--- config.mk ---
export PLATFORM = ihp-sg13g2
export DESIGN_NAME = tia_hsync_counter
export DESIGN_NICKNAME = d
export VERILOG_FILES = /design/src/rtl/tia_hsync_counter.sv
export SDC_FILE = /design/constraint.sdc
export NUM_CORES = 1
export LEC_CHECK = 0
export BUFFER_PORTS_ARGS = -buffer_cell sg13g2_buf_2
export CAP_MARGIN = 5
export CORE_AREA = 35 35 98 101
export CTS_CLUSTER_DIAMETER = 120
export DETAILED_ROUTE_END_ITERATION = 8
export DIE_AREA = 0 0 133 136
export GPL_TIMING_DRIVEN = 0
export HOLD_SLACK_MARGIN = 0.1
export SLEW_MARGIN = 20
export SYNTH_ARGS = -nofsm -noshare
export SYNTH_HDL_FRONTEND = slang
export SYNTH_SLANG_ARGS = --single-unit
--- constraint.sdc ---
create_clock -name clk -period 0.9 [get_ports clk]
set_input_delay 0.09 -clock clk [delete_from_list [all_inputs] [get_ports clk]]
set_output_delay 0.09 -clock clk [all_outputs]
set_load 0.05 [all_outputs]
--- src/rtl/tia_hsync_counter.sv ---
// rtl/tia_hsync_counter.sv - TIA horizontal sync counter: 57-state LFSR, /4 phase, strobe decodes, hblank/hsync latches
module tia_hsync_counter (
    input  logic       clk,
    input  logic       reset,
    input  logic       rsync,
    input  logic       hmove_stb,
    output logic [5:0] lfsr,
    output logic [1:0] phase,
    output logic       shb,
    output logic       shs,
    output logic       rhs,
    output logic       rcb,
    output logic       rhb,
    output logic       lrhb,
    output logic       cnt,
    output logic       hblank,
    output logic       hsync
);

    localparam logic [5:0] LFSR_SHB  = 6'h00;
    localparam logic [5:0] LFSR_SHS  = 6'h0F;
    localparam logic [5:0] LFSR_RHS  = 6'h3B;
    localparam logic [5:0] LFSR_RCB  = 6'h3C;
    localparam logic [5:0] LFSR_RHB  = 6'h0E;
    localparam logic [5:0] LFSR_LRHB = 6'h3A;
    localparam logic [5:0] LFSR_CNT  = 6'h0D;
    // Last state of the line; the polynomial is cut short here so a line is 57 states.
    localparam logic [5:0] LFSR_END  = 6'h0A;

    logic [5:0] lfsr_q, lfsr_d;
    logic [1:0] phase_q, phase_d;
    logic       hblank_q, hblank_d;
    logic       hsync_q, hsync_d;
    logic       late_blank_q, late_blank_d;

    logic       decode_en;
    logic [5:0] lfsr_step;

    // Strobe decodes: one clk wide, only in phase 0 of the matching state, silenced by reset.
    always_comb begin
        decode_en = (phase_q == 2'd0) && !reset;
        shb  = decode_en && (lfsr_q == LFSR_SHB);
        shs  = decode_en && (lfsr_q == LFSR_SHS);
        rhs  = decode_en && (lfsr_q == LFSR_RHS);
        rcb  = decode_en && (lfsr_q == LFSR_RCB);
        rhb  = decode_en && (lfsr_q == LFSR_RHB);
        lrhb = decode_en && (lfsr_q == LFSR_LRHB);
        cnt  = decode_en && (lfsr_q == LFSR_CNT);
    end

    // Counter next state: phase always advances, LFSR steps on phase 3, RSYNC restarts the line.
    always_comb begin
        lfsr_step = (lfsr_q == LFSR_END) ? 6'h00
                                         : {lfsr_q[4:0], ~(lfsr_q[5] ^ lfsr_q[4])};
        phase_d   = phase_q + 2'd1;
        lfsr_d    = (phase_q == 2'd3) ? lfsr_step : lfsr_q;
        if (rsync) begin
            phase_d = 2'd0;
            lfsr_d  = 6'h00;
        end
    end

    // Latch next state: late_blank set beats clear, hblank release point chosen by late_blank.
    always_comb begin
        late_blank_d = late_blank_q;
        if (hmove_stb) begin
            late_blank_d = 1'b1;
        end else if (shb) begin
            late_blank_d = 1'b0;
        end

        hblank_d = hblank_q;
        if (shb) begin
            hblank_d = 1'b1;
        end else if (rhb && !late_blank_q) begin
            hblank_d = 1'b0;
        end else if (lrhb && late_blank_q) begin
            hblank_d = 1'b0;
        end

        hsync_d = hsync_q;
        if (shs) begin
            hsync_d = 1'b1;
        end else if (rhs) begin
            hsync_d = 1'b0;
        end
    end

    // State registers with asynchronous reset to the start-of-line blanked state.
    always_ff @(posedge clk or posedge reset) begin
        if (reset) begin
            lfsr_q       <= 6'h00;
            phase_q      <= 2'd0;
            hblank_q     <= 1'b1;
            hsync_q      <= 1'b0;
            late_blank_q <= 1'b0;
        end else begin
            lfsr_q       <= lfsr_d;
            phase_q      <= phase_d;
            hblank_q     <= hblank_d;
            hsync_q      <= hsync_d;
            late_blank_q <= late_blank_d;
        end
    end

    assign lfsr   = lfsr_q;
    assign phase  = phase_q;
    assign hblank = hblank_q;
    assign hsync  = hsync_q;

endmodule

==> flow_metrics.tcl, run 1 <==
set metrics [dict create \
    crit_required_ns 0.81 \
    path_cells "nor3_2, nand3b_1, buf_1, nor3_2, buf_8" \
    worst_slew_margin_rel 0.905 \
    layout-drive-gt1-share 0.400 \
    crit_top_cell "nor3_2" \
    syn_nets 70 \
    dpl.hpwl_mm 2.01 \
    die-area_mm2 0.0181 \
    rsz0062_at_grt "yes" \
    grt_pass1_wl_mm 4.20 \
    tightest_slew_ns 0.238 \
    status "complete, but fails checks" \
    rows 16 \
    hold_path_class "in -> async" \
    finalMaxSlewViolations 0 \
    holdWs_ns 0.226 \
    dp.cells 87 \
    taps 0 \
    layout.cells.non_filler 110 \
    rr_endpoint "hsync" \
    first_global_vias 642 \
    cts_num_sinks 11 \
    grt_usage 0.0214 \
    ys.warnings.count 1 \
    fin_ws_ns -0.152 \
    syn_area_mm2 0.00103 \
    antenna_found_initial 0 \
    tns_ns -0.904 \
    cp_slowest_stage_delay_ns 0.22 \
    sequentialPowerShare 0.699 \
    diodes 0 \
    crit_family "simple AND/OR/NAND/NOR gates" \
    violations "negative setup slack" \
    crit_fanout 3 \
    h-tree-depth 1 \
    numCtsBuffers 3 \
    die_w_um 133 \
    clk_latency_ns 0.17 \
    cts_tree "built" \
    synth.avg_cell_area_um2 15.5 \
    clock_power_share 0.189 \
    die_h_um 136 \
    via_count 613 \
    grt-busiest-layer "Metal2" \
    use_metal2 0.0520 \
    core_area_mm2 0.00380 \
    setup.worst_path.start_class "flip-flop" \
    power_mw 0.964 \
    yosysUniqueCellTypes 19 \
    r2r_setup_slack_ns -0.02 \
    drv_fanout 0 \
    globalRouteOverflowTotal 0 \
    start_util 0.270 \
    r2r_start "phase[0]" \
    drt-pass1-iter-count 4 \
    crit_path_top_delay_cell "dfrbpq_2" \
    final_cell_mix "16 x buf_2, 16 x buf_1, 11 x nand2_1" \
    fin_crit_ns 1.05 \
    fmax_mhz 950 \
    crit_type "reg -> out" \
    drt_drc_violations_left 0 \
    nets 115 \
    cts-root-buf "buf_2" \
    clk_pin_slew_worst_paths_ns 0.07 \
    power.internal_mw 0.778 \
    maxCapViolCount 0 \
    grt_max_degree 9 \
    syn_inst 66 \
    critPathCaptureType "output pin" \
    p_per_area_mw_per_mm2 607 \
    synth-seq-cells 11 \
    finalHoldViolCount 0 \
    totalWireLength_mm 2.89 \
    drtAntennaViolNets 0 \
    ys_seq_area_frac 0.526 \
    p_sw_frac 0.193 \
    grt_use_metal4 0.000761 \
    p_leak_nw 150 \
    io_pins 21 \
    clock_path_buffers 2 \
    critPathArrivalTime_ns 0.96 \
    power.switching_mw 0.187 \
    area_growth_pct 55.0 \
    p_comb_frac 0.112 \
    min_period_over_period 1.17 \
    numPortBuffers 20 \
    setup_viol 9 \
    grtUsagemetal3 0.0350 \
    drtIter0Drc 3 \
    ir_drop_v 0.00678 \
    clock_skew_ns 0.00769 \
    critical_path_buf_inv_count 2 \
    reg2reg_depth 6 \
    wire_per_inst_um 26.2 \
    finalWeightedCongestion 0.504 \
    via_per_inst 5.57 \
]
[cells by family after synthesis]
group           synth area share
xor+xnor                  0.0142
flops                      0.526
buf+inv                   0.0265
simple gates               0.322
mux                       0.0177
compound gates            0.0938
[per-stage QoR]
step | area [µm²] | setup WS (ns) | utilization
after floorplan | 1070 | -0.155 | -
after global placement | 1250 | -0.0448 | 0.330
after detailed placement | 1260 | -0.0518 | 0.332
after CTS | 1550 | -0.127 | 0.409
after global routing | 1590 | -0.212 | 0.418
final | 1590 | -0.152 | 0.418
[Yosys cell counts (all sizes together)]
library cell / instances / share of area
nand2: 12 / 0.085
dfrbpq: 11 / 0.53
nor2: 8 / 0.057
a21oi: 6 / 0.053
inv: 5 / 0.027
nand3: 4 / 0.035
nor3: 3 / 0.034
nand2b: 2 / 0.018
nand3b: 2 / 0.025
nand4: 2 / 0.021
nor4: 2 / 0.021
o21ai: 2 / 0.018
or2: 2 / 0.018
a21o: 1 / 0.012
a22oi: 1 / 0.011
and2: 1 / 0.0088
mux2: 1 / 0.018
xnor2: 1 / 0.014
[cell type report]
| type | count | area, µm² |
|---|---|---|
| fill | 236 | 2210 |
| sequential | 11 | 553 |
| multi-input combinational | 50 | 515 |
| timing repair buffer | 40 | 461 |
| clock buffer | 3 | 27.2 |
| inverter | 5 | 27.2 |
| clock inverter | 1 | 5.44 |
[power groups by stage]
stage / logic (mW) / clock network [mW] / registers [mW]
after floorplan: 0.0348 / 0 / 0.706
after global placement: 0.0782 / 0 / 0.691
after detailed placement: 0.0801 / 0 / 0.691
after CTS: 0.106 / 0.181 / 0.673
after global routing: 0.118 / 0.195 / 0.674
final: 0.108 / 0.182 / 0.674
[state kept, by name, indices dropped and copies added, names as in the netlist]
name / cells
lfsr: 6
late_blank_q: 1
hsync: 1
phase: 2
hblank: 1
[layer usage]
layer | part of all wire | wire (µm)
Metal4 | 0.027 | 79
Metal3 | 0.45 | 1300
Metal2 | 0.52 | 1510
Metal5 | 0 | 0
[worst max-delay path by stage]
| stage | start | end | depth (start not counted) |
|---|---|---|---|
| finish | phase[0] | cnt | 5 |
| global route | lfsr[0] | lrhb | 5 |
| CTS | phase[1] | cnt | 5 |
| detailed placement | lfsr[0] | rhb | 4 |
| global placement | lfsr[0] | lrhb | 4 |
| floorplan | phase[1] | hsync | 4 |
[repair_timing]
item                                   4_1_cts  5_1_grt
resized for setup                           16        2
pin swaps                                    7       13
setup buffers                               13        6
setup endpoints to repair                    9       10
hold buffers                                 2        0
endpoints found under the hold margin        6        0
Note: power is estimated with default switching activity, not from simulation.
==> inputs of run 2 (changes only) <==
--- a/config.mk
+++ b/config.mk
@@ -13,6 +13,7 @@
 export DIE_AREA = 0 0 133 136
 export GPL_TIMING_DRIVEN = 0
 export HOLD_SLACK_MARGIN = 0.1
+export PLACE_DENSITY = 0.49
 export SLEW_MARGIN = 20
 export SYNTH_ARGS = -nofsm -noshare
 export SYNTH_HDL_FRONTEND = slang
==> run 2 against run 1 <==
The run still ends with negative setup slack unresolved. Largest power group unchanged. Design area up 1.7%. Clock skew decreased by 0.0035 ns. Critical path type unchanged. Total power is 1.3% higher.
==> flow_metrics.tcl, run 2 (synthesized netlist as in run 1, its figures left out) <==
set metrics [dict create \
    status "complete, but fails checks" \
    violations "negative setup slack" \
    p_per_area_mw_per_mm2 604 \
    dpl.hpwl_mm 2.18 \
    start_util 0.270 \
    antenna_found_initial 0 \
    drt_drc_violations_left 0 \
    cts_num_sinks 11 \
    clk_pin_slew_worst_paths_ns 0.07 \
    grt_pass1_wl_mm 4.26 \
    setup.worst_path.start_class "flip-flop" \
    power_mw 0.977 \
    drtIter0Drc 25 \
    reg2reg_depth 6 \
    drtAntennaViolNets 0 \
    globalRouteOverflowTotal 0 \
    setup_viol 8 \
    fin_ws_ns -0.154 \
    drv_fanout 0 \
    layout_commonest_cell "buf_2" \
    worst_slew_margin_rel 0.898 \
    tightest_slew_ns 0.256 \
    layout-drive-gt1-share 0.432 \
    finalWeightedCongestion 0.484 \
    post-route-util 0.425 \
    area_growth_pct 57.7 \
    grt_max_degree 9 \
    numPortBuffers 20 \
    critPathCaptureType "output pin" \
    core_area_mm2 0.00380 \
    drt-pass1-iter-count 3 \
    clock_path_buffers 2 \
    layout.cells.non_filler 111 \
    n_fill_cell 253 \
    via_per_inst 5.55 \
    fin_crit_ns 1.05 \
    clk_latency_ns 0.17 \
    critPathArrivalTime_ns 0.96 \
    dp.cells 87 \
    wire_per_inst_um 26.1 \
    hold_path_class "in -> async" \
    diodes 0 \
    crit_type "reg -> out" \
    cts_tree "built" \
    largest_reg_flops 6 \
    maxCapViolCount 0 \
    holdWs_ns 0.212 \
    grt_usage 0.0214 \
    die-area_mm2 0.0181 \
    totalWireLength_mm 2.90 \
    numCtsBuffers 3 \
    first_global_vias 614 \
    die_w_um 133 \
    h-tree-depth 1 \
    final_cell_mix "18 x buf_2, 15 x buf_1, 11 x nand2_1" \
    die_h_um 136 \
    finalMaxSlewViolations 0 \
    nets 116 \
    tns_ns -0.802 \
    crit_required_ns 0.81 \
    ir_drop_v 0.00522 \
    clock_skew_ns 0.00419 \
    taps 0 \
    rows 16 \
    fmax_mhz 949 \
    cts-root-buf "buf_2" \
    min_period_over_period 1.17 \
    finalHoldViolCount 0 \
    p_leak_nw 144 \
    crit_fanout 3 \
    io_pins 21 \
    rsz0062_at_grt "yes" \
    via_count 616 \
]
-- run 2: path summary, 6_finish.rpt --
kind	start	to	slack, ns
min in group clk	reset	hblank	0.26
max reg2reg	phase[1]	hsync	0
min	reset	phase[1]	0.21
max	phase[1]	rhb	-0.15
min reg2reg	hblank	hblank	0.30
max in group asynchronous	reset	lfsr[0]	0.36
-- run 2: stage by stage --
step | cell area [µm²] | setup WS, ns
floorplan | 1070 | -0.155
global placement | 1250 | -0.0511
detailed placement | 1260 | -0.0755
CTS | 1550 | -0.150
global route | 1620 | -0.221
finish | 1620 | -0.154
-- run 2: repair_timing --
action,CTS,global route
hold buffers,2,0
pin swaps,6,8
endpoints found under the hold margin,9,0
setup buffers,12,6
setup endpoints to repair,10,12
gates resized for setup,18,5
-- run 2: metal layers --
layer | wire, µm | track usage
Metal4 | 28 | 0
Metal5 | 0 | 0
Metal3 | 1260 | 0.0346
Metal2 | 1600 | 0.0530
-- run 2: power breakdown --
group | internal (mW) | switching, mW | total (mW)
clock | 0.0703 | 0.113 | 0.184
sequential | 0.666 | 0.00737 | 0.673
combinational | 0.0510 | 0.0695 | 0.120
-- run 2: critical path, cell delays in order, from the launching register on --
cell	delay, ns
dfrbpq_2	0.21
buf_1	0.08
nor4_2	0.14
nand3_1	0.10
buf_4	0.10
nor2_2	0.07
buf_8	0.10
-- run 2: cell type report --
cell class | count | area, µm² | area share
sequential | 11 | 553 | 0.342
inverter | 5 | 29.0 | 0.0180
multi-input combinational | 50 | 521 | 0.322
timing repair buffer | 41 | 481 | 0.297
clock inverter | 1 | 5.44 | 0.00337
clock buffer | 3 | 27.2 | 0.0168
==> inputs of run 3 (changes only) <==
--- a/config.mk
+++ b/config.mk
@@ -5,6 +5,7 @@
 export SDC_FILE = /design/constraint.sdc
 export NUM_CORES = 1
 export LEC_CHECK = 0
+export ABC_AREA = 1
 export BUFFER_PORTS_ARGS = -buffer_cell sg13g2_buf_2
 export CAP_MARGIN = 5
 export CORE_AREA = 35 35 98 101
==> run 3 against run 2 <==
The run still ends with negative setup slack unresolved. Cell count increased by 9.9%. Core utilization increased by 1.3 points. Area after synthesis increased by 1.9%. Routed wire length increased by 6.1%. Via count increased by 3.7%. Critical endpoint is now shb. Highest routed layer unchanged.
==> flow_metrics.tcl, run 3 <==
set metrics [dict create \
    critPathCaptureType "output pin" \
    via_per_inst 5.24 \
    synth.avg_cell_area_um2 14.5 \
    cts_tree "built" \
    grt_usage 0.0229 \
    core_area_mm2 0.00380 \
    taps 0 \
    power.switching_mw 0.188 \
    hold_path_class "in -> async" \
    h-tree-depth 1 \
    ys_seq_area_frac 0.516 \
    diodes 0 \
    final_cell_mix "20 x buf_1, 18 x buf_2, 12 x inv_1" \
    layout.cells.non_filler 122 \
    first_global_vias 646 \
    sequentialPowerShare 0.697 \
    grt_max_degree 9 \
    clk_latency_ns 0.17 \
    nets 127 \
    worst_slew_margin_rel 0.938 \
    violations "negative setup slack" \
    critPathArrivalTime_ns 0.95 \
    cts-root-buf "buf_2" \
    dpl.hpwl_mm 2.22 \
    clk_pin_slew_worst_paths_ns 0.07 \
    dp.cells 94 \
    holdWs_ns 0.291 \
    drt_drc_violations_left 0 \
    p_leak_nw 144 \
    drv_fanout 0 \
    synth-seq-cells 11 \
    min_period_over_period 1.15 \
    cp_slowest_stage_delay_ns 0.21 \
    globalRouteOverflowTotal 0 \
    synth_area_leaders "dfrbpq_1 52%, o21ai_1 6.9%, inv_1 6.8%" \
    clock_path_buffers 2 \
    ys.warnings.count 1 \
    syn_area_mm2 0.00105 \
    place_ws_ns -0.181 \
    power.internal_mw 0.773 \
    syn_inst 72 \
    drt-pass1-iter-count 3 \
    start_util 0.275 \
    power_mw 0.961 \
    setup.worst_path.start_class "flip-flop" \
    io_pins 21 \
    maxCapViolCount 0 \
    fin_crit_ns 1.04 \
    crit_family "simple AND/OR/NAND/NOR gates" \
    drtIter0Drc 25 \
    syn_nets 76 \
    totalWireLength_mm 3.07 \
    drtAntennaViolNets 0 \
    finalWeightedCongestion 0.498 \
    place_area_mm2 0.00129 \
    ys.flop_type "dfrbpq_1" \
    p_per_area_mw_per_mm2 576 \
    die_w_um 133 \
    grt_pass1_wl_mm 4.39 \
    crit_start "lfsr[4]" \
    cts_num_sinks 11 \
    numCtsBuffers 3 \
    p_sw_frac 0.195 \
    rsz0062_at_grt "yes" \
    die-area_mm2 0.0181 \
    via_count 639 \
    largest_reg_flops 6 \
    clock_power_share 0.192 \
    fmax_mhz 964 \
    clock_skew_ns 0.000239 \
    area_growth_pct 59.5 \
    layout-drive-gt1-share 0.492 \
    critical_path_buf_inv_count 2 \
    crit_required_ns 0.81 \
    crit_path_top_delay_cell "dfrbpq_2" \
    fin_ws_ns -0.137 \
    p_comb_frac 0.110 \
    synth.top_cells.by_count "13 x inv_1, 11 x dfrbpq_1, 9 x nand2_1" \
    rows 16 \
    die_h_um 136 \
    path_cells "nor2_2, buf_1, nand3_1, nor3_2, buf_8" \
    wire_per_inst_um 25.2 \
    numPortBuffers 20 \
    layout_commonest_cell "buf_1" \
    tns_ns -0.776 \
    tightest_slew_ns 0.155 \
    setup_viol 9 \
    finalHoldViolCount 0 \
    synth_top_area_frac 0.516 \
    final_area_mm2 0.00167 \
    yosysUniqueCellTypes 14 \
    post-route-util 0.438 \
    synth_top_area_cell "dfrbpq_1" \
    status "complete, but fails checks" \
    crit_type "reg -> out" \
    antenna_found_initial 0 \
    r2r_start "lfsr[4]" \
    finalMaxSlewViolations 0 \
    ir_drop_v 0.00696 \
    crit_fanout 3 \
    yosysMostFrequentCell "inv_1" \
]
==> run 3: changes by cell type after synthesis, sizes merged, moves of 3 or more <==
| cell | before | now |
|---|---|---|
| a21oi | 6 | 0 |
| inv | 5 | 14 |
| nor2 | 8 | 11 |
| nor3 | 3 | 7 |
| o21ai | 2 | 8 |
==> run 3: power groups by stage <==
stage          logic [mW]  registers (mW)  clock network (mW)
3_5_place_dp       0.0779           0.684                   0
2_1_floorplan      0.0360           0.698                   0
4_1_cts             0.103           0.669               0.188
6_report            0.106           0.670               0.185
3_3_place_gp       0.0754           0.684                   0
5_1_grt             0.116           0.669               0.212
==> run 3: logic make-up after synthesis <==
group                  Yosys count  synth area share
and+or+nand+nor                 38             0.325
buffers and inverters           14            0.0781
AOI/OAI and AO/OA                9            0.0816
DFF                             11             0.516
==> run 3: worst register-to-register path, stage by stage, from the launching register on <==
cell and delay (ns):
dfrbpq_2 0.21, nor2_2 0.08, buf_1 0.09, nand3_1 0.11, nor3_2 0.16, buf_1 0.12, o21ai_1 0.08
==> run 3: layer usage <==
metal / global-route usage / wire, µm / part of all wire / vias to the layer above
Metal1: - / - / - / 338
Metal2: 0.0489 / 1510 / 0.49 / 291
Metal3: 0.0430 / 1550 / 0.50 / 10
Metal4: 0 / 15 / 0.0049 / 0
Metal5: 0 / 0 / 0 / -
==> run 3: repair_timing <==
item                                   in CTS  in global routing
setup endpoints to repair                   9                 15
cloned                                      0                  0
endpoints found under the hold margin       2                  0
resized for setup                          18                  7
hold buffers                                2                  0
setup buffers                              19                  4
pin swaps                                   9                 10
==> run 3: path summary, 6_finish.rpt <==
check                                to  slack [ns]  cells past startpoint
setup / recovery                    shb       -0.14                      5
max in group asynchronous         hsync        0.57                      3
hold reg to reg                  hblank        0.31                      2
hold / removal                  lfsr[4]        0.29                      3
min in group clk                 hblank        0.31                      2
setup reg to reg           late_blank_q       -0.07                      6
==> run 3: cell type report <==
class	instances	area [µm²]
Clock buffer	3	27.2
Clock inverter	1	5.44
Sequential cell	11	553
Inverter	14	85.3
Timing Repair Buffer	46	508
Multi-Input combinational cell	47	488
Fill cell	243	2140
